### src/rtl/opb_dec_pkg.sv
// Shared types and defaults for the OPB slave-select decoder (opb_addr_decoder_n).
// Default region map: NUM_SLV windows of 0x40 bytes at 64 KiB strides.
package opb_dec_pkg;

    typedef enum logic {
        IDLE = 1'b0,
        WAIT = 1'b1
    } dec_state_t;

    localparam logic [31:0] DEF_ERR_DATA = 32'hDEADBEEF;
    localparam int          TO_CNT_W     = 8;
    localparam int          DEF_NUM_SLV  = 8;
    localparam int          DEF_ADDR_W   = 20;

    // sizes=0 builds the packed base vector, sizes=1 the packed size vector
    function automatic logic [DEF_NUM_SLV*DEF_ADDR_W-1:0] def_region_vec(input bit sizes);
        logic [DEF_NUM_SLV*DEF_ADDR_W-1:0] v;
        v = '0;
        for (int i = 0; i < DEF_NUM_SLV; i++) begin
            v[i*DEF_ADDR_W +: DEF_ADDR_W] = sizes ? DEF_ADDR_W'(32'h40)
                                                  : DEF_ADDR_W'(32'h10000 * i);
        end
        return v;
    endfunction

endpackage

### src/rtl/opb_addr_decoder_n_if.sv
// Bridge-to-decoder-to-peripheral bundle; slave modport is the decoder's view,
// master modport is the bridge/peripheral side that drives requests and read data.
interface opb_addr_decoder_n_if #(
    parameter int NUM_SLV = 8,
    parameter int ADDR_W  = 20,
    parameter int DATA_W  = 32
);
    logic                      DEC_RE;
    logic                      DEC_WE;
    logic [31:0]               DEC_ADDR;
    logic [NUM_SLV*DATA_W-1:0] SLV_DI;
    logic [NUM_SLV-1:0]        SLV_RDY;
    logic [NUM_SLV-1:0]        SLV_RE;
    logic [NUM_SLV-1:0]        SLV_WE;
    logic [DATA_W-1:0]         DEC_DO;
    logic                      DEC_ACK;
    logic                      DEC_ERR;
    logic                      BUSY;
    logic [ADDR_W-1:0]         ERR_ADDR;
    logic [15:0]               ERR_CNT;

    modport slave (
        input  DEC_RE, DEC_WE, DEC_ADDR, SLV_DI, SLV_RDY,
        output SLV_RE, SLV_WE, DEC_DO, DEC_ACK, DEC_ERR, BUSY, ERR_ADDR, ERR_CNT
    );

    modport master (
        output DEC_RE, DEC_WE, DEC_ADDR, SLV_DI, SLV_RDY,
        input  SLV_RE, SLV_WE, DEC_DO, DEC_ACK, DEC_ERR, BUSY, ERR_ADDR, ERR_CNT
    );
endinterface

### src/rtl/opb_dec_region_match.sv
// One base/size window comparator, purely combinational (zero latency, no backpressure).
// Compared one bit wider than the address so BASE+SIZE cannot wrap.
module opb_dec_region_match #(
    parameter int                ADDR_W = 20,
    parameter logic [ADDR_W-1:0] BASE   = '0,
    parameter logic [ADDR_W-1:0] SIZE   = '0
) (
    input  logic [ADDR_W-1:0] addr,
    output logic              hit
);
    logic [ADDR_W:0] a_x;
    logic [ADDR_W:0] lo_x;
    logic [ADDR_W:0] hi_x;

    assign a_x  = {1'b0, addr};
    assign lo_x = {1'b0, BASE};
    assign hi_x = {1'b0, BASE} + {1'b0, SIZE};
    assign hit  = (SIZE != '0) && (a_x >= lo_x) && (a_x < hi_x);
endmodule

### src/rtl/opb_addr_decoder_n.sv
// OPB slave-select decoder with registered read-return mux; writes/errors ack next cycle,
// reads ack the cycle after the selected RDY (or after TIMEOUT_CYC WAIT cycles); requests while BUSY are dropped. Optional ERR_CNT: OPB_DEC_ERRCNT_EN.
module opb_addr_decoder_n
    import opb_dec_pkg::*;
#(
    parameter int                        NUM_SLV     = DEF_NUM_SLV,
    parameter int                        ADDR_W      = DEF_ADDR_W,
    parameter int                        DATA_W      = 32,
    parameter logic [NUM_SLV*ADDR_W-1:0] BASE        = def_region_vec(1'b0),
    parameter logic [NUM_SLV*ADDR_W-1:0] SIZE        = def_region_vec(1'b1),
    parameter int                        TIMEOUT_CYC = 16,
    parameter logic [DATA_W-1:0]         ERR_DATA    = DATA_W'(DEF_ERR_DATA)
) (
    input logic                 OPB_CLK,
    input logic                 OPB_RST,
    opb_addr_decoder_n_if.slave bus
);
    localparam int                IDX_W   = (NUM_SLV > 1) ? $clog2(NUM_SLV) : 1;
    localparam logic [TO_CNT_W-1:0] TO_LAST = TO_CNT_W'(TIMEOUT_CYC - 1);

    dec_state_t          state;
    logic [IDX_W-1:0]    idx_q;
    logic [ADDR_W-1:0]   addr_q;
    logic [TO_CNT_W-1:0] to_cnt;
    logic [DATA_W-1:0]   do_q;
    logic                ack_q;
    logic                err_q;
    logic [ADDR_W-1:0]   err_addr_q;

    logic [ADDR_W-1:0]   a;
    logic [NUM_SLV-1:0]  hit;
    logic [IDX_W-1:0]    hit_idx;
    logic                any_hit;
    logic [NUM_SLV-1:0]  sel_oh;
    logic                idle;
    logic                rd_only;
    logic                wr_only;
    logic                rdy_sel;
    logic [DATA_W-1:0]   di_sel;

    assign a = bus.DEC_ADDR[ADDR_W-1:0];

    generate
        if (ADDR_W < 32) begin : g_addr_hi
            logic unused_addr_hi;
            assign unused_addr_hi = ^bus.DEC_ADDR[31:ADDR_W];
        end
        for (genvar g = 0; g < NUM_SLV; g++) begin : g_match
            opb_dec_region_match #(
                .ADDR_W (ADDR_W),
                .BASE   (BASE[g*ADDR_W +: ADDR_W]),
                .SIZE   (SIZE[g*ADDR_W +: ADDR_W])
            ) u_match (
                .addr (a),
                .hit  (hit[g])
            );
        end
    endgenerate

    // Lowest index wins on overlapping windows
    always_comb begin
        hit_idx = '0;
        any_hit = 1'b0;
        for (int i = NUM_SLV - 1; i >= 0; i--) begin
            if (hit[i]) begin
                hit_idx = IDX_W'(i);
                any_hit = 1'b1;
            end
        end
    end

    assign sel_oh  = any_hit ? (NUM_SLV'(1) << hit_idx) : '0;
    assign idle    = (state == IDLE);
    assign rd_only = bus.DEC_RE & ~bus.DEC_WE;
    assign wr_only = bus.DEC_WE & ~bus.DEC_RE;
    assign rdy_sel = bus.SLV_RDY[idx_q];
    assign di_sel  = bus.SLV_DI[idx_q*DATA_W +: DATA_W];

    assign bus.SLV_RE = (rd_only && idle) ? sel_oh : '0;
    assign bus.SLV_WE = (wr_only && idle) ? sel_oh : '0;

    always_ff @(posedge OPB_CLK or posedge OPB_RST) begin
        if (OPB_RST) begin
            state      <= IDLE;
            idx_q      <= '0;
            addr_q     <= '0;
            to_cnt     <= '0;
            do_q       <= '0;
            ack_q      <= 1'b0;
            err_q      <= 1'b0;
            err_addr_q <= '0;
        end else begin
            ack_q <= 1'b0;
            err_q <= 1'b0;
            case (state)
                IDLE: begin
                    if (bus.DEC_RE || bus.DEC_WE) begin
                        if (rd_only && any_hit) begin
                            state  <= WAIT;
                            idx_q  <= hit_idx;
                            addr_q <= a;
                            to_cnt <= '0;
                        end else if (wr_only && any_hit) begin
                            ack_q <= 1'b1;
                        end else begin
                            // Unmapped, or RE and WE together: only a pure read returns ERR_DATA
                            ack_q      <= 1'b1;
                            err_q      <= 1'b1;
                            err_addr_q <= a;
                            if (rd_only) do_q <= ERR_DATA;
                        end
                    end
                end
                WAIT: begin
                    if (rdy_sel) begin
                        do_q   <= di_sel;
                        ack_q  <= 1'b1;
                        state  <= IDLE;
                        to_cnt <= '0;
                    end else if (to_cnt == TO_LAST) begin
                        do_q       <= ERR_DATA;
                        ack_q      <= 1'b1;
                        err_q      <= 1'b1;
                        err_addr_q <= addr_q;
                        state      <= IDLE;
                        to_cnt     <= '0;
                    end else begin
                        to_cnt <= to_cnt + 1'b1;
                    end
                end
            endcase
        end
    end

    assign bus.DEC_DO   = do_q;
    assign bus.DEC_ACK  = ack_q;
    assign bus.DEC_ERR  = err_q;
    assign bus.BUSY     = (state == WAIT);
    assign bus.ERR_ADDR = err_addr_q;

`ifdef OPB_DEC_ERRCNT_EN
    logic        err_evt;
    logic        drop_evt;
    logic [16:0] cnt_sum;
    logic [15:0] err_cnt_q;

    // Events counted on the edge that raises DEC_ERR, so ERR_CNT moves with it
    always_comb begin
        err_evt = 1'b0;
        if (idle) err_evt = (bus.DEC_RE | bus.DEC_WE) & ~((rd_only | wr_only) & any_hit);
        else      err_evt = ~rdy_sel & (to_cnt == TO_LAST);
    end

    assign drop_evt = ~idle & (bus.DEC_RE | bus.DEC_WE);
    assign cnt_sum  = {1'b0, err_cnt_q} + 17'(err_evt) + 17'(drop_evt);

    always_ff @(posedge OPB_CLK or posedge OPB_RST) begin
        if (OPB_RST) err_cnt_q <= '0;
        else         err_cnt_q <= cnt_sum[16] ? 16'hFFFF : cnt_sum[15:0];
    end

    assign bus.ERR_CNT = err_cnt_q;
`else
    assign bus.ERR_CNT = '0;
`endif

endmodule

### src/flat_wrapper.sv
// flat-port wrapper written by rule: the top's interface ports become plain ports
module opb_addr_decoder_n_flat import opb_dec_pkg::*;
#(
    parameter int                        NUM_SLV     = DEF_NUM_SLV,
    parameter int                        ADDR_W      = DEF_ADDR_W,
    parameter int                        DATA_W      = 32,
    parameter logic [NUM_SLV*ADDR_W-1:0] BASE        = def_region_vec(1'b0),
    parameter logic [NUM_SLV*ADDR_W-1:0] SIZE        = def_region_vec(1'b1),
    parameter int                        TIMEOUT_CYC = 16,
    parameter logic [DATA_W-1:0]         ERR_DATA    = DATA_W'(DEF_ERR_DATA)
)
  (OPB_CLK, OPB_RST, bus_DEC_RE, bus_DEC_WE, bus_DEC_ADDR, bus_SLV_DI, bus_SLV_RDY, bus_SLV_RE, bus_SLV_WE, bus_DEC_DO, bus_DEC_ACK, bus_DEC_ERR, bus_BUSY, bus_ERR_ADDR, bus_ERR_CNT);
  opb_addr_decoder_n_if #(.NUM_SLV(NUM_SLV), .ADDR_W(ADDR_W), .DATA_W(DATA_W)) bus_i ();
  input logic OPB_CLK;
  input logic OPB_RST;
  input wire logic [$bits(bus_i.DEC_RE)-1:0] bus_DEC_RE;
  input wire logic [$bits(bus_i.DEC_WE)-1:0] bus_DEC_WE;
  input wire logic [$bits(bus_i.DEC_ADDR)-1:0] bus_DEC_ADDR;
  input wire logic [$bits(bus_i.SLV_DI)-1:0] bus_SLV_DI;
  input wire logic [$bits(bus_i.SLV_RDY)-1:0] bus_SLV_RDY;
  output wire logic [$bits(bus_i.SLV_RE)-1:0] bus_SLV_RE;
  output wire logic [$bits(bus_i.SLV_WE)-1:0] bus_SLV_WE;
  output wire logic [$bits(bus_i.DEC_DO)-1:0] bus_DEC_DO;
  output wire logic [$bits(bus_i.DEC_ACK)-1:0] bus_DEC_ACK;
  output wire logic [$bits(bus_i.DEC_ERR)-1:0] bus_DEC_ERR;
  output wire logic [$bits(bus_i.BUSY)-1:0] bus_BUSY;
  output wire logic [$bits(bus_i.ERR_ADDR)-1:0] bus_ERR_ADDR;
  output wire logic [$bits(bus_i.ERR_CNT)-1:0] bus_ERR_CNT;
  assign bus_i.DEC_RE = bus_DEC_RE;
  assign bus_i.DEC_WE = bus_DEC_WE;
  assign bus_i.DEC_ADDR = bus_DEC_ADDR;
  assign bus_i.SLV_DI = bus_SLV_DI;
  assign bus_i.SLV_RDY = bus_SLV_RDY;
  assign bus_SLV_RE = bus_i.SLV_RE;
  assign bus_SLV_WE = bus_i.SLV_WE;
  assign bus_DEC_DO = bus_i.DEC_DO;
  assign bus_DEC_ACK = bus_i.DEC_ACK;
  assign bus_DEC_ERR = bus_i.DEC_ERR;
  assign bus_BUSY = bus_i.BUSY;
  assign bus_ERR_ADDR = bus_i.ERR_ADDR;
  assign bus_ERR_CNT = bus_i.ERR_CNT;
  opb_addr_decoder_n #(.NUM_SLV(NUM_SLV), .ADDR_W(ADDR_W), .DATA_W(DATA_W), .BASE(BASE), .SIZE(SIZE), .TIMEOUT_CYC(TIMEOUT_CYC), .ERR_DATA(ERR_DATA)) u_core (.OPB_CLK(OPB_CLK), .OPB_RST(OPB_RST), .bus(bus_i));
endmodule
### config.mk
export PLATFORM = asap7
export DESIGN_NAME = opb_addr_decoder_n_flat
export DESIGN_NICKNAME = d
export VERILOG_FILES = /design/src/rtl/opb_dec_pkg.sv /design/src/rtl/opb_addr_decoder_n_if.sv /design/src/rtl/opb_dec_region_match.sv /design/src/rtl/opb_addr_decoder_n.sv /design/src/flat_wrapper.sv
export SDC_FILE = /design/constraint.sdc
export NUM_CORES = 1
export LEC_CHECK = 0
export ABC_CLOCK_PERIOD_IN_PS = 1350
export BUFFER_PORTS_ARGS = -buffer_cell BUFx3_ASAP7_75t_R
export CAP_MARGIN = 15
export CORE_MARGIN = 1
export CORE_UTILIZATION = 25
export CORNER = WC
export DETAILED_ROUTE_END_ITERATION = 16
export PLACE_DENSITY = 0.45
export SLEW_MARGIN = 30
export SYNTH_ARGS = -nofsm -noshare
export SYNTH_HDL_FRONTEND = slang
export SYNTH_SLANG_ARGS = --single-unit
### constraint.sdc
# times in ps, capacitances in fF
create_clock -name OPB_CLK -period 1350 [get_ports OPB_CLK]
set_input_delay 202.5 -clock OPB_CLK [delete_from_list [all_inputs] [get_ports OPB_CLK]]
set_output_delay 202.5 -clock OPB_CLK [all_outputs]
set_load 1 [all_outputs]
---- Word-level counts from Yosys, hierarchy flattened ----
Cells that the tools add are included.
word-level totals
  flip-flop bits (word level) ............. 86
  input port bits ......................... 300
operators by class
  bitwise logic cells ..................... 5
  equality and inequality tests ........... 9
  add/sub/neg operators ................... 1
  shifts and indexed selects .............. 2
  reductions and logical operators ........ 17
  muxes and demuxes ....................... 54
  order comparisons ....................... 17
operators with widths
  kind                                                                                   number
  256-bit by 9-bit indexed part select with 32-bit output                                1
  32-bit two-way mux                                                                     6
  20-bit two-way mux                                                                     5
  20-bit by 19-bit greater-or-equal comparator with 1-bit output, second input constant  4
  20-bit by 19-bit less-than comparator with 1-bit output, second input constant         4
  32-bit case mux with 2 select lines                                                    1
  8-bit two-way mux                                                                      7
  20-bit by 18-bit greater-or-equal comparator with 1-bit output, second input constant  2
  20-bit by 18-bit less-than comparator with 1-bit output, second input constant         2
  20-bit case mux with 2 select lines                                                    1
  3-bit two-way mux                                                                      8
  1-bit two-way mux                                                                      21
  20-bit by 1-bit greater-or-equal comparator with 1-bit output, second input constant   1
  20-bit by 17-bit greater-or-equal comparator with 1-bit output, second input constant  1
  20-bit by 17-bit less-than comparator with 1-bit output, second input constant         1
  20-bit by 7-bit less-than comparator with 1-bit output, second input constant          1
  8-bit case mux with 2 select lines                                                     1
  2-bit inequality test, second input constant                                           7
  1-bit logical AND                                                                      12
  5-bit AND reduction                                                                    2
  8-bit by 1-bit adder with 8-bit output, second input constant                          1
  8-bit by 4-bit equality test with 1-bit output, second input constant                  1
  1-bit by 3-bit << shifter with 8-bit output, first input constant                      1
  1-bit case mux with 2 select lines                                                     3
  other kinds (8)                                                                        11

---- Logic depth before layout (Yosys ltp) ----
Gate-level depths: netlist of run 1.
  depth in word-level cells ............... 15
  mapped depth ............................ 9

---- Cells and area by module ----
Synthesis of run 1 repeated with hierarchy kept, for this count alone.
unflattened totals
  cells, all modules ...................... 1062
  area, all modules ....................... 116.305 sq um
by module, submodules not included
  module                                                 times used  cells each  area an instance (sq um)  seq. area each (sq um)
  opb_addr_decoder_n                                     1           1012        111.829                   32.601
  opb_dec_region_match at u_core.g_match[1].u_match ...  3           6           0.539                     0.000
  opb_dec_region_match at u_core.g_match[5].u_match ...  2           7           0.583                     0.000
  opb_dec_region_match at u_core.g_match[3].u_match      1           7           0.642                     0.000
  opb_dec_region_match at u_core.g_match[7].u_match      1           6           0.554                     0.000
  opb_dec_region_match at u_core.g_match[0].u_match      1           5           0.496                     0.000

---- Least setup slack after synthesis of run 1 ----
No wires, ideal clock.
  path kind ............................... input-to-output
  start ................................... in bus_DEC_ADDR[9]
  end ..................................... out bus_SLV_RE[0]
  data arrival time ....................... 502.8 ps
  slack ................................... 644.7 ps
  path buffers ............................ 2
  data required time ...................... 1147.5 ps
  stages .................................. 6
  path through ............................ OR4x1 > OR5x1 > BUFx3 > NOR2x1 > BUFx3 > AND3x1
on the way
  cells in the longest elaborated chain, start to end .. 13
  elaborated cells on any way between the ends .. 43
ends and longest elaborated chain
  what                                                                                                                                              RTL line                    text
  from (decl)                                                                                                                                       flat_wrapper.sv:18          input wire logic [$bits(bus_i.DEC_ADDR)-1:0] bus_DEC_ADDR;
  20-bit by 19-bit greater-or-equal comparator with 1-bit output / 20-bit by 19-bit less-than comparator with 1-bit output (equally long branches)  opb_dec_region_match.sv:18  assign hit = (SIZE != '0) && (a_x >= lo_x) && (a_x < hi_x);
  1-bit logical AND                                                                                                                                 opb_dec_region_match.sv:18
  3-bit two-way mux (8 in a row)                                                                                                                    opb_addr_decoder_n.sv:65    if (hit[i]) begin
  1-bit by 3-bit << shifter with 8-bit output                                                                                                       opb_addr_decoder_n.sv:72    assign sel_oh = any_hit ? (NUM_SLV'(1) << hit_idx) : '0;
  8-bit two-way mux (*)                                                                                                                             opb_addr_decoder_n.sv:72
  8-bit two-way mux (*)                                                                                                                             opb_addr_decoder_n.sv:79    assign bus.SLV_RE = (rd_only && idle) ? sel_oh : '0;
  to (decl)                                                                                                                                         flat_wrapper.sv:21          output wire logic [$bits(bus_i.SLV_RE)-1:0] bus_SLV_RE;
Mark *: on every way between the ends. The rest lies on a longest branch, timed or not.

---- Worst setup path after layout of run 1 ----
  start ................................... reg u_core.state (netlist: u_core.bus.BUSY)
  end ..................................... out bus_SLV_RE[3]
on the way
  cells in the longest elaborated chain, start to end .. 3
ends and longest elaborated chain
  what                    RTL line                   text
  from (decl)             opb_addr_decoder_n.sv:21   dec_state_t state;
  from (signal assigned)  opb_addr_decoder_n.sv:84   state <= IDLE;
  from (signal assigned)  opb_addr_decoder_n.sv:99   state <= WAIT;
  from (signal assigned)  opb_addr_decoder_n.sv:118  state <= IDLE;
  1-bit NOT               opb_addr_decoder_n.sv:73   assign idle = (state == IDLE);
  1-bit logical AND       opb_addr_decoder_n.sv:79
  8-bit two-way mux       opb_addr_decoder_n.sv:79
No other way between the ends.

==> summary.txt, run 1 <==
Pwr
  – Comb power frac: 0.320
  – Cell Pwr Density: approximately 870 nW/um2
  – Sequential Power Share: 0.376
  – Pint: around 0.000085 W
  – Psw: approximately 0.000042 W
  – P_leak: between 1500 and 2000 nW
  – Switching Share: 0.329
  – Clock network power share: 0.304
  – VDD IR max: approximately 0.36 mV

Floorplanning
  – Die area: between 500 and 600 um2
  – Io pins: around 390
  – Die Width: between 20 and 25 um
  – Core Area: 427 um2
  – Initial Utilization: 0.254
  – Row count: 76
  – Die height: 22.8 um

Finish
  – Final net count: roughly 1700
  – Most frequent cells in the layout: BUFx3 (361), INVx1 (169), NAND2x1 (138)
  – Area growth syn-to-layout: 37.1%
  – Design area: ~150 um2
  – Ant. Diodes: 0
  – Core Util, Final: 0.348
  – Fraction of layout cells with a size suffix above 1: 0.464
  – Most common cell after layout, fill and taps aside: BUFx3

CTS
  – TritonCTS Sinks: 86
  – H-tree depth: 3
  – TritonCTS clock tree: built
  – PostCTS Resize Cnt: 0
  – Worst skew pair latency: 103 ps
  – Cts bufs inserted: 9
  – CTS root buf: BUFx4
  – Hold-fix buffers, CTS: 0
  – Max clock buf depth: 2
  – Clock transition at path regs: slightly below 50 ps
  – Post-CTS setup buffer count: 0

Worst setup path
  – CP max-delay cell: BUFx2
  – CP peak stage delay: around 140 ps
  – Worst r2r dst: u_core.bus.ERR_ADDR[17]
  – Crit path DAT: ~750 ps
  – Kind of end point of the critical path: output pin
  – Crit-path max FO: 24
  – Reg2Reg Launch Point: u_core.bus.BUSY
  – CP dominant cell by count: BUFx3
  – Worst-path cell chain: BUFx4f > BUFx3 > INVx2 > BUFx2 > NOR2x1 > AND2x2 > AND3x1 > BUFx3
  – Crit path kind: flop to output pin
  – WP data required: between 1000 and 1500 ps
  – Flop-to-flop setup slack: around 600 ps
  – CP delay by family, top: buffers and inverters
  – CP Buf/Inv Count: 5
  – Startpoint Class: flop
  – R2R depth: 10

Hold path
  – WHS Endpoint: u_core.addr_q[17]
  – Hold Crit Depth: 1
  – Min-delay src: u_core.addr_q[17]
  – Hold Path Class: flop to flop

Placed design
  – Placed cell areas: approximately 140 um2
  – Dpl hpwl: about 3000 um
  – Pre-CTS setup slack: approximately 490 ps
  – Gpl congestion: ~0.57
  – PortBufs: 358

Route
  – Vias: 9812
  – Initial DRC Count: 182
  – # DRC: 0
  – DRT Pass-1 Iters: 4
  – Drt total wl: roughly 3700 um
  – Antenna Violating Nets Remaining: 0
  – Drt via density: 6.51
  – Wire per inst: between 2 and 2.5 um

Timing
  – RSZ-0062 raised after global routing: false
  – Hold Vio Cnt, Final: 0
  – Fin crit period: about 950 ps
  – Worst-Margin Slew: between 200 and 250 ps
  – Post-Route Setup TNS: 0 ps
  – Final setup vio count: 0
  – Max Freq: between 1 and 1.5 GHz
  – Pins Over Slew Limit: 0
  – PnR worst setup slack: 400 ps
  – Skew final: between 8 and 9 ps
  – Final Cycle Share: 0.704
  – Slew HR: 0.365

Logic synthesis
  – Synth unique cells: 35
  – Synth top area share: 0.301
  – Netlist Area Pre-Place: between 100 and 150 um2
  – Part of the Yosys area used for sequential elements: 0.301
  – #FFs+latches synth: 86
  – Area contributors post-synth: DFFASRHQNx1 (30%), OA211x2 (12%), NAND2x1 (11%)
  – Synth Instances: between 900 and 1000
  – Syn Area/Cell: 0.115 um2
  – YS warnings: 1
  – Largest area contributor in the netlist: DFFASRHQNx1

Outcome
  – Status: finished, final reports clean

Global route
  – GRT Util Overall: 0.0848
  – Vias in the first global route: 9105
  – Largest net degree at the start of global routing: 105
  – Gr ovfl total: 0
  – First-pass GRT wire length: approximately 5500 um

Run
  – Max-cap violations: 0
cell usage after synthesis:
| library cell | n |
|---|---|
| INVx1 | 173 |
| NAND2x1 | 138 |
| OA211x2 | 113 |
| DFFASRHQNx1 | 86 |
| BUFx2 | 72 |
| AO21x1 | 63 |
| OR2x2 | 47 |
| OAI21x1 | 46 |
| OA21x2 | 28 |
| AOI22x1 | 24 |
| NOR2x1 | 22 |
| OR3x1 | 22 |
| OAI22x1 | 20 |
| AND3x1 | 18 |
| BUFx3 | 17 |
| AND2x2 | 14 |
| AO22x2 | 6 |
| AOI21x1 | 4 |
| OR4x1 | 4 |
| BUFx12f | 3 |
| BUFx6f | 3 |
| AO22x1 | 2 |
| AO32x1 | 2 |
| OA31x2 | 2 |
| XOR2x2 | 2 |
| AND4x1 | 1 |
| AO221x1 | 1 |
| AOI211x1 | 1 |
| AOI221x1 | 1 |
| BUFx4f | 1 |
| INVx2 | 1 |
| NOR3x1 | 1 |
| OR5x1 | 1 |
| TIEHIx1 | 1 |
| TIELOx1 | 1 |
per-layer routing:
metal | up-vias | track usage | share of wire | wire, um
M5 | 4 | 0.0411 | 0.072 | 267
M3 | 649 | 0.140 | 0.40 | 1480
M2 | 5131 | 0.183 | 0.39 | 1430
M4 | 209 | 0.0597 | 0.14 | 529
M7 | - | 0 | 0 | 0
M1 | 3815 | - | - | -
M6 | 4 | 0 | 0 | 0
logic make-up (layout without fill, tap and decap cells):
kind of cell | after synthesis | after routing | share of synthesized area
AOI/OAI and AO/OA | 313 | 313 | 0.333
buffers and inverters | 270 | 585 | 0.145
and+or+nand+nor | 268 | 268 | 0.218
DFF | 86 | 86 | 0.301
other | 2 | 102 | 0.000807
xor gates and xnor gates | 2 | 2 | 0.00296
power by group through the flow:
| stage | clock [W] | combinational (W) | sequential (W) |
|---|---|---|---|
| 6_report | 0.0000391 | 0.0000411 | 0.0000484 |
| 2_1_floorplan | 0 | 0.0000208 | 0.0000501 |
| 3_5_place_dp | 0 | 0.0000411 | 0.0000500 |
| 5_1_grt | 0.0000426 | 0.0000434 | 0.0000486 |
| 4_1_cts | 0.0000407 | 0.0000411 | 0.0000485 |
| 3_3_place_gp | 0 | 0.0000399 | 0.0000500 |
metrics by stage:
stage | total power (W) | hold slack [ps] | std cells
after floorplan | 0.0000709 | 78.2 | 1041
after global placement | 0.0000900 | 81.6 | 1467
after detailed placement | 0.0000911 | 83.2 | 1484
after CTS | 0.000130 | 82.5 | 1500
after global routing | 0.000135 | 83.9 | 1508
final | 0.000129 | 81.2 | 1508
worst max-delay path by stage:
stage | depth (start not counted) | startpoint | endpoint | slack (ps)
floorplan | 6 | bus_DEC_ADDR[9] | bus_SLV_RE[0] | 645
global placement | 6 | u_core.bus.BUSY | bus_SLV_RE[3] | 503
detailed placement | 6 | u_core.bus.BUSY | bus_SLV_RE[3] | 495
CTS | 6 | u_core.bus.BUSY | bus_SLV_RE[3] | 365
global route | 8 | u_core.bus.BUSY | bus_SLV_RE[3] | 355
finish | 8 | u_core.bus.BUSY | bus_SLV_RE[3] | 400
layout make-up:
cell class / count / area, um2
Fill cell: 2315 / 278
Sequential cell: 86 / 32.6
Multi-Input combinational cell: 583 / 60.1
Tap cell: 152 / 4.43
Clock inverter: 7 / 1.30
Clock buffer: 9 / 0.919
Timing Repair Buffer: 395 / 37.1
Inverter: 174 / 7.73
Tie cell: 102 / 4.46
registers in the layout, summed over array words and instances (netlist names):
register / cells
u_core.bus.DEC_ERR: 1
u_core.bus.ERR_ADDR: 20
u_core.bus.DEC_DO: 32
u_core.idx_q: 3
u_core.bus.DEC_ACK: 1
u_core.to_cnt: 8
u_core.addr_q: 20
u_core.bus.BUSY: 1
(Power assumes the default switching activity.)
==> run 2: changes to the inputs <==
--- a/config.mk
+++ b/config.mk
@@ -5,7 +5,7 @@
 export SDC_FILE = /design/constraint.sdc
 export NUM_CORES = 1
 export LEC_CHECK = 0
-export ABC_CLOCK_PERIOD_IN_PS = 1350
+export ABC_CLOCK_PERIOD_IN_PS = 955
 export BUFFER_PORTS_ARGS = -buffer_cell BUFx3_ASAP7_75t_R
 export CAP_MARGIN = 15
 export CORE_MARGIN = 1
==> constraint.sdc (replaced) <==
# times in ps, capacitances in fF
create_clock -name OPB_CLK -period 955 [get_ports OPB_CLK]
set_input_delay 143.25 -clock OPB_CLK [delete_from_list [all_inputs] [get_ports OPB_CLK]]
set_output_delay 143.25 -clock OPB_CLK [all_outputs]
set_load 1 [all_outputs]
==> run 2 against run 1 <==
Compared with the run above:
- clock-buffer cell count unchanged
- flip-flop and latch count unchanged
- register-to-register slack worse by 300 ps
- critical endpoint unchanged
- power is 41% higher
- via count shrank 0.34%
- first-iteration DRC count rose by 6.6%
- non-clock buffer count grew 3
- clock power increased by 41%
- die area unchanged
- sequential share of layout area fell by 0.096 points
- clock skew is 0.52 ps higher
- combinational power increased by 41%
==> summary.txt, run 2 (synthesis gave the netlist of run 1 again) <==
Outcome
  – Status: finished, final reports clean

Finish
  – FF/Latch Area: ~33 um2
  – Most common cell after layout, fill and taps aside: BUFx3
  – Area growth syn-to-layout: 37.7%
  – Ant. Diodes: 0
  – Core Util, Final: 0.350
  – Fraction of layout cells with a size suffix above 1: 0.465
  – Most frequent cells in the layout: BUFx3 (362), INVx1 (169), NAND2x1 (138)
  – Filler instances: 2200
  – Final net count: 1654
  – Max reg flops: 32
  – Multi-input logic area: around 60 um2

Timing
  – Fin crit period: 696 ps
  – Final Cycle Share: 0.729
  – Hold Vio Cnt, Final: 0
  – Pins Over Slew Limit: 0
  – Post-Route Setup TNS: 0 ps
  – RSZ-0062 raised after global routing: false
  – Worst-Margin Slew: 205 ps
  – Skew final: approximately 9 ps
  – Slew HR: 0.359
  – WHS: around 39 ps
  – Final setup vio count: 0
  – Max Freq: 1.44 GHz

Floorplanning
  – Io pins: a little under 400
  – Core Area: 427 um2
  – Die Width: between 20 and 25 um
  – Die height: around 23 um
  – Row count: 76
  – Die area: 521 um2
  – Initial Utilization: 0.254

Route
  – Drt total wl: 3690 um
  – Wire per inst: between 2 and 2.5 um
  – Drt via density: 6.47
  – Antenna Violating Nets Remaining: 0
  – Initial DRC Count: between 150 and 200
  – DRT Pass-1 Iters: 4
  – # DRC: 0
  – Vias: roughly 9800
  – Routed wl M3: about 1500 um
  – M4 WL: roughly 540 um
  – WL M2: 1380 um

Global route
  – Gr ovfl total: 0
  – Vias in the first global route: ~9000
  – Largest net degree at the start of global routing: 84
  – GRT Util Overall: 0.0845
  – First-pass GRT wire length: 5440 um

CTS
  – TritonCTS Sinks: between 80 and 90
  – PostCTS Resize Cnt: 0
  – Post-CTS setup buffer count: 0
  – H-tree depth: 3
  – Worst skew pair latency: 102 ps
  – TritonCTS clock tree: built
  – Cts bufs inserted: 9
  – CTS root buf: BUFx4
  – Hold-fix buffers, CTS: 0
  – Max clock buf depth: 2
  – Clock transition at path regs: 48 ps

Worst setup path
  – CP Depth: 7
  – Crit path DAT: between 500 and 600 ps
  – Worst-path cell chain: BUFx3 > OR4x1 > OR5x1 > NOR2x1 > AND2x2 > AND3x1 > BUFx3
  – Flop-to-flop setup slack: between 200 and 300 ps
  – R2R depth: 9
  – Reg2Reg Launch Point: u_core.idx_q[1]
  – Kind of end point of the critical path: output pin
  – CP max-delay cell: OR5x1
  – Worst r2r dst: u_core.bus.DEC_DO[5]
  – CP dominant cell by count: BUFx3
  – CP Buf/Inv Count: 2
  – Crit path kind: input pin to output pin
  – Crit path launch: bus_DEC_ADDR[8]
  – CP peak stage delay: roughly 120 ps
  – Crit-path max FO: 9
  – CP delay by family, top: simple AND/OR/NAND/NOR gates
  – Startpoint Class: input pin
  – WP data required: between 800 and 900 ps

Pwr
  – Switching Share: 0.330
  – Comb power frac: 0.319
  – VDD IR max: roughly 0.5 mV
  – Clock network power share: 0.305
  – Cell Pwr Density: around 1200 nW/um2
  – Psw: 0.0000598 W
  – Pint: 0.000120 W
  – Sequential Power Share: 0.377
  – P_leak: ~1900 nW

Placed design
  – Dpl hpwl: about 3000 um
  – PortBufs: roughly 360
  – Gpl congestion: 0.571

Run
  – Max-cap violations: 0

Hold path
  – Hold Path Class: input pin to asynchronous set/reset pin
==> run 2: layer usage <==
layer,track usage,up-vias
M3,0.142,648
M2,0.177,5094
M5,0.0415,4
M6,0,2
M1,-,3821
M4,0.0609,210
M7,0,-
==> run 2: power by group through the flow <==
stage               clock [W]  sequential [W]  combinational, W
detailed placement          0       0.0000706         0.0000572
global placement            0       0.0000706         0.0000560
floorplan                   0       0.0000707         0.0000289
finish              0.0000553       0.0000684         0.0000578
CTS                 0.0000575       0.0000684         0.0000573
global route        0.0000599       0.0000685         0.0000611
==> run 2: stage by stage <==
| step | setup WS [ps] | cells | total power, W | cell area, um2 |
|---|---|---|---|---|
| CTS | 244 | 1502 | 0.000183 | 147 |
| floorplan | 368 | 1041 | 0.0000997 | 113 |
| global placement | 255 | 1469 | 0.000127 | 142 |
| detailed placement | 255 | 1486 | 0.000128 | 145 |
| finish | 259 | 1511 | 0.000181 | 149 |
| global route | 242 | 1511 | 0.000189 | 149 |
==> run 2: cell type report <==
type / instances / share of cell area
tie: 102 / 0.0299
clock inverter: 7 / 0.00742
multi-input combinational: 583 / 0.402
tap: 152 / 0.0297
sequential: 86 / 0.218
timing repair buffer: 398 / 0.254
inverter: 174 / 0.0518
clock buffer: 9 / 0.00615
==> run 2: worst max-delay path by stage <==
stage                      endpoint
4_1_cts        u_core.bus.DEC_DO[9]
5_1_grt               bus_SLV_RE[3]
6_report              bus_SLV_RE[3]
3_5_place_dp          bus_SLV_RE[3]
3_3_place_gp          bus_SLV_RE[3]
2_1_floorplan         bus_SLV_RE[0]
==> run 3: changes to the inputs <==
--- a/config.mk
+++ b/config.mk
@@ -5,14 +5,14 @@
 export SDC_FILE = /design/constraint.sdc
 export NUM_CORES = 1
 export LEC_CHECK = 0
-export ABC_CLOCK_PERIOD_IN_PS = 955
+export ABC_CLOCK_PERIOD_IN_PS = 570
 export BUFFER_PORTS_ARGS = -buffer_cell BUFx3_ASAP7_75t_R
 export CAP_MARGIN = 15
 export CORE_MARGIN = 1
 export CORE_UTILIZATION = 25
 export CORNER = WC
 export DETAILED_ROUTE_END_ITERATION = 16
-export PLACE_DENSITY = 0.45
+export PLACE_DENSITY = 0.46
 export SLEW_MARGIN = 30
 export SYNTH_ARGS = -nofsm -noshare
 export SYNTH_HDL_FRONTEND = slang
==> constraint.sdc (replaced) <==
# times in ps, capacitances in fF
create_clock -name OPB_CLK -period 570 [get_ports OPB_CLK]
set_input_delay 85.5 -clock OPB_CLK [delete_from_list [all_inputs] [get_ports OPB_CLK]]
set_output_delay 85.5 -clock OPB_CLK [all_outputs]
set_load 1 [all_outputs]
==> run 3 against run 2 <==
Compared with the run above:
- global-route usage shrank 0.10 points
- die area is the same
- power grew 66%
- combinational power grew 63%
- sequential power grew 67%
- worst hold slack lost 26 ps
- clock power grew 67%
- worst setup slack lost 220 ps
- via count shrank 0.94%
- non-clock buffer count grew 1
- largest cell class unchanged
- largest power group unchanged
==> summary.txt, run 3 (synthesis gave the netlist of run 1 again) <==
Outcome
  – Status: finished, final reports clean

Floorplanning
  – Die area: 521 um2
  – Die Width: ~23 um
  – Initial Utilization: 0.254
  – Core Area: approximately 430 um2
  – Die height: 22.8 um
  – Row count: 76
  – Io pins: 387

Placed design
  – Gpl congestion: roughly 0.56
  – PortBufs: around 360
  – Dpl hpwl: ~2900 um

Timing
  – Hold Vio Cnt, Final: 0
  – Fin crit period: ~530 ps
  – Final setup vio count: 0
  – Pins Over Slew Limit: 0
  – Skew final: between 9 and 10 ps
  – Slew HR: 0.358
  – Final Cycle Share: 0.931
  – Max Freq: approximately 1.9 GHz
  – Post-Route Setup TNS: 0 ps
  – Worst-Margin Slew: a little over 200 ps
  – RSZ-0062 raised after global routing: false
  – WHS: 12.9 ps

Global route
  – Vias in the first global route: slightly above 9000
  – First-pass GRT wire length: about 5400 um
  – Gr ovfl total: 0
  – Largest net degree at the start of global routing: 63
  – GRT Util Overall: 0.0835

Finish
  – Most frequent cells in the layout: BUFx3 (364), INVx1 (169), NAND2x1 (138)
  – Filler instances: approximately 2300
  – FF/Latch Area: between 30 and 40 um2
  – Most common cell after layout, fill and taps aside: BUFx3
  – Max reg flops: 32
  – Ant. Diodes: 0
  – Area growth syn-to-layout: 35.9%
  – Final net count: about 1700
  – Multi-input logic area: roughly 60 um2
  – Fraction of layout cells with a size suffix above 1: 0.465

Hold path
  – Hold Path Class: input pin to flop
  – Min-delay src: bus_DEC_ADDR[0]
  – WHS Endpoint: u_core.addr_q[0]
  – Hold Crit Depth: 2

Worst setup path
  – CP Buf/Inv Count: 2
  – Crit-path max FO: 17
  – CP max-delay cell: DFFASRHQNx1
  – Reg2Reg Launch Point: u_core.idx_q[0]
  – Kind of end point of the critical path: output pin
  – CP peak stage delay: 102 ps
  – CP delay by family, top: simple AND/OR/NAND/NOR gates
  – CP dominant cell by count: AND3x1
  – Crit path DAT: ~450 ps
  – Flop-to-flop setup slack: around 53 ps
  – R2R depth: 7
  – Worst r2r dst: u_core.bus.DEC_DO[4]
  – Crit path kind: flop to output pin
  – Worst-path cell chain: BUFx3 > AND3x1 > AND3x1 > AND3x1 > BUFx3
  – Startpoint Class: flop
  – WP data required: a little under 500 ps

Route
  – Initial DRC Count: ~210
  – Antenna Violating Nets Remaining: 0
  – Drt via density: around 6.4
  – DRT Pass-1 Iters: 4
  – # DRC: 0
  – Wire per inst: 2.40 um
  – Vias: 9687
  – Drt total wl: 3630 um

CTS
  – Worst skew pair latency: approximately 100 ps
  – Clock transition at path regs: 49 ps
  – H-tree depth: 3
  – TritonCTS Sinks: 86
  – Cts bufs inserted: 9
  – Max clock buf depth: 2
  – CTS root buf: BUFx4
  – TritonCTS clock tree: built

Pwr
  – VDD IR max: around 0.8 mV
  – P_leak: 1730 nW
  – Cell Pwr Density: a little over 2000 nW/um2

Run
  – Max-cap violations: 0
[run 3: changes by cell type in the layout (fill, tap and decap cells not counted), sizes merged]
cell / delta
INV: -3
CKINVDC: +3
BUF: +1
[run 3: routing by layer]
layer	up-vias	global-route usage	routed length, um
M1	3823	-	-
M2	5081	0.181	1430
M3	581	0.133	1410
M4	194	0.0651	550
M5	4	0.0389	246
M6	4	0	0
M7	-	0	0
[run 3: report_power, final]
part	leakage, nW	internal (W)	switching [W]	total (W)
clock network	30.6	0.0000310	0.0000616	0.0000926
logic	1470	0.0000568	0.0000358	0.0000940
registers	229	0.000112	0.00000246	0.000114
total	1730	0.000199	0.0000998	0.000301
[run 3: per-stage QoR]
stage / total power, W / utilization / area [um2] / worst slack, ps / instances
floorplan: 0.000166 / - / 113 / 85.3 / 1041
global placement: 0.000212 / 0.336 / 143 / 33.8 / 1483
detailed placement: 0.000212 / 0.337 / 144 / 32.3 / 1487
CTS: 0.000305 / 0.344 / 147 / 14.6 / 1504
global route: 0.000315 / 0.345 / 147 / 11.1 / 1512
finish: 0.000301 / 0.345 / 147 / 39.4 / 1512
[run 3: layout make-up]
| class | count | area share |
|---|---|---|
| multi-input combinational | 583 | 0.408 |
| timing repair buffer | 399 | 0.241 |
| sequential | 86 | 0.221 |
| inverter | 174 | 0.0524 |
| tie | 102 | 0.0303 |
| tap | 152 | 0.0301 |
| clock inverter | 7 | 0.0112 |
| clock buffer | 9 | 0.00623 |
[run 3: how the worst max path moves through the flow]
stage,from,end,slack (ps),cells past startpoint
final,u_core.bus.BUSY,bus_SLV_WE[7],39,5
after floorplan,OPB_RST,u_core.addr_q[0],85,1
after CTS,u_core.bus.BUSY,bus_SLV_WE[7],15,5
after detailed placement,u_core.idx_q[1],u_core.bus.DEC_DO[13],32,7
after global placement,u_core.idx_q[1],u_core.bus.DEC_DO[13],34,7
after global routing,u_core.bus.BUSY,bus_SLV_WE[3],11,5
[run 3: repair_timing]
| action | 4_1_cts | 5_1_grt |
|---|---|---|
| gates resized for setup | 0 | 1 |
| hold buffers | 1 | 5 |
| setup endpoints to repair | 0 | 6 |
| endpoints found under the hold margin | 1 | 6 |
| setup buffers | 0 | 1 |
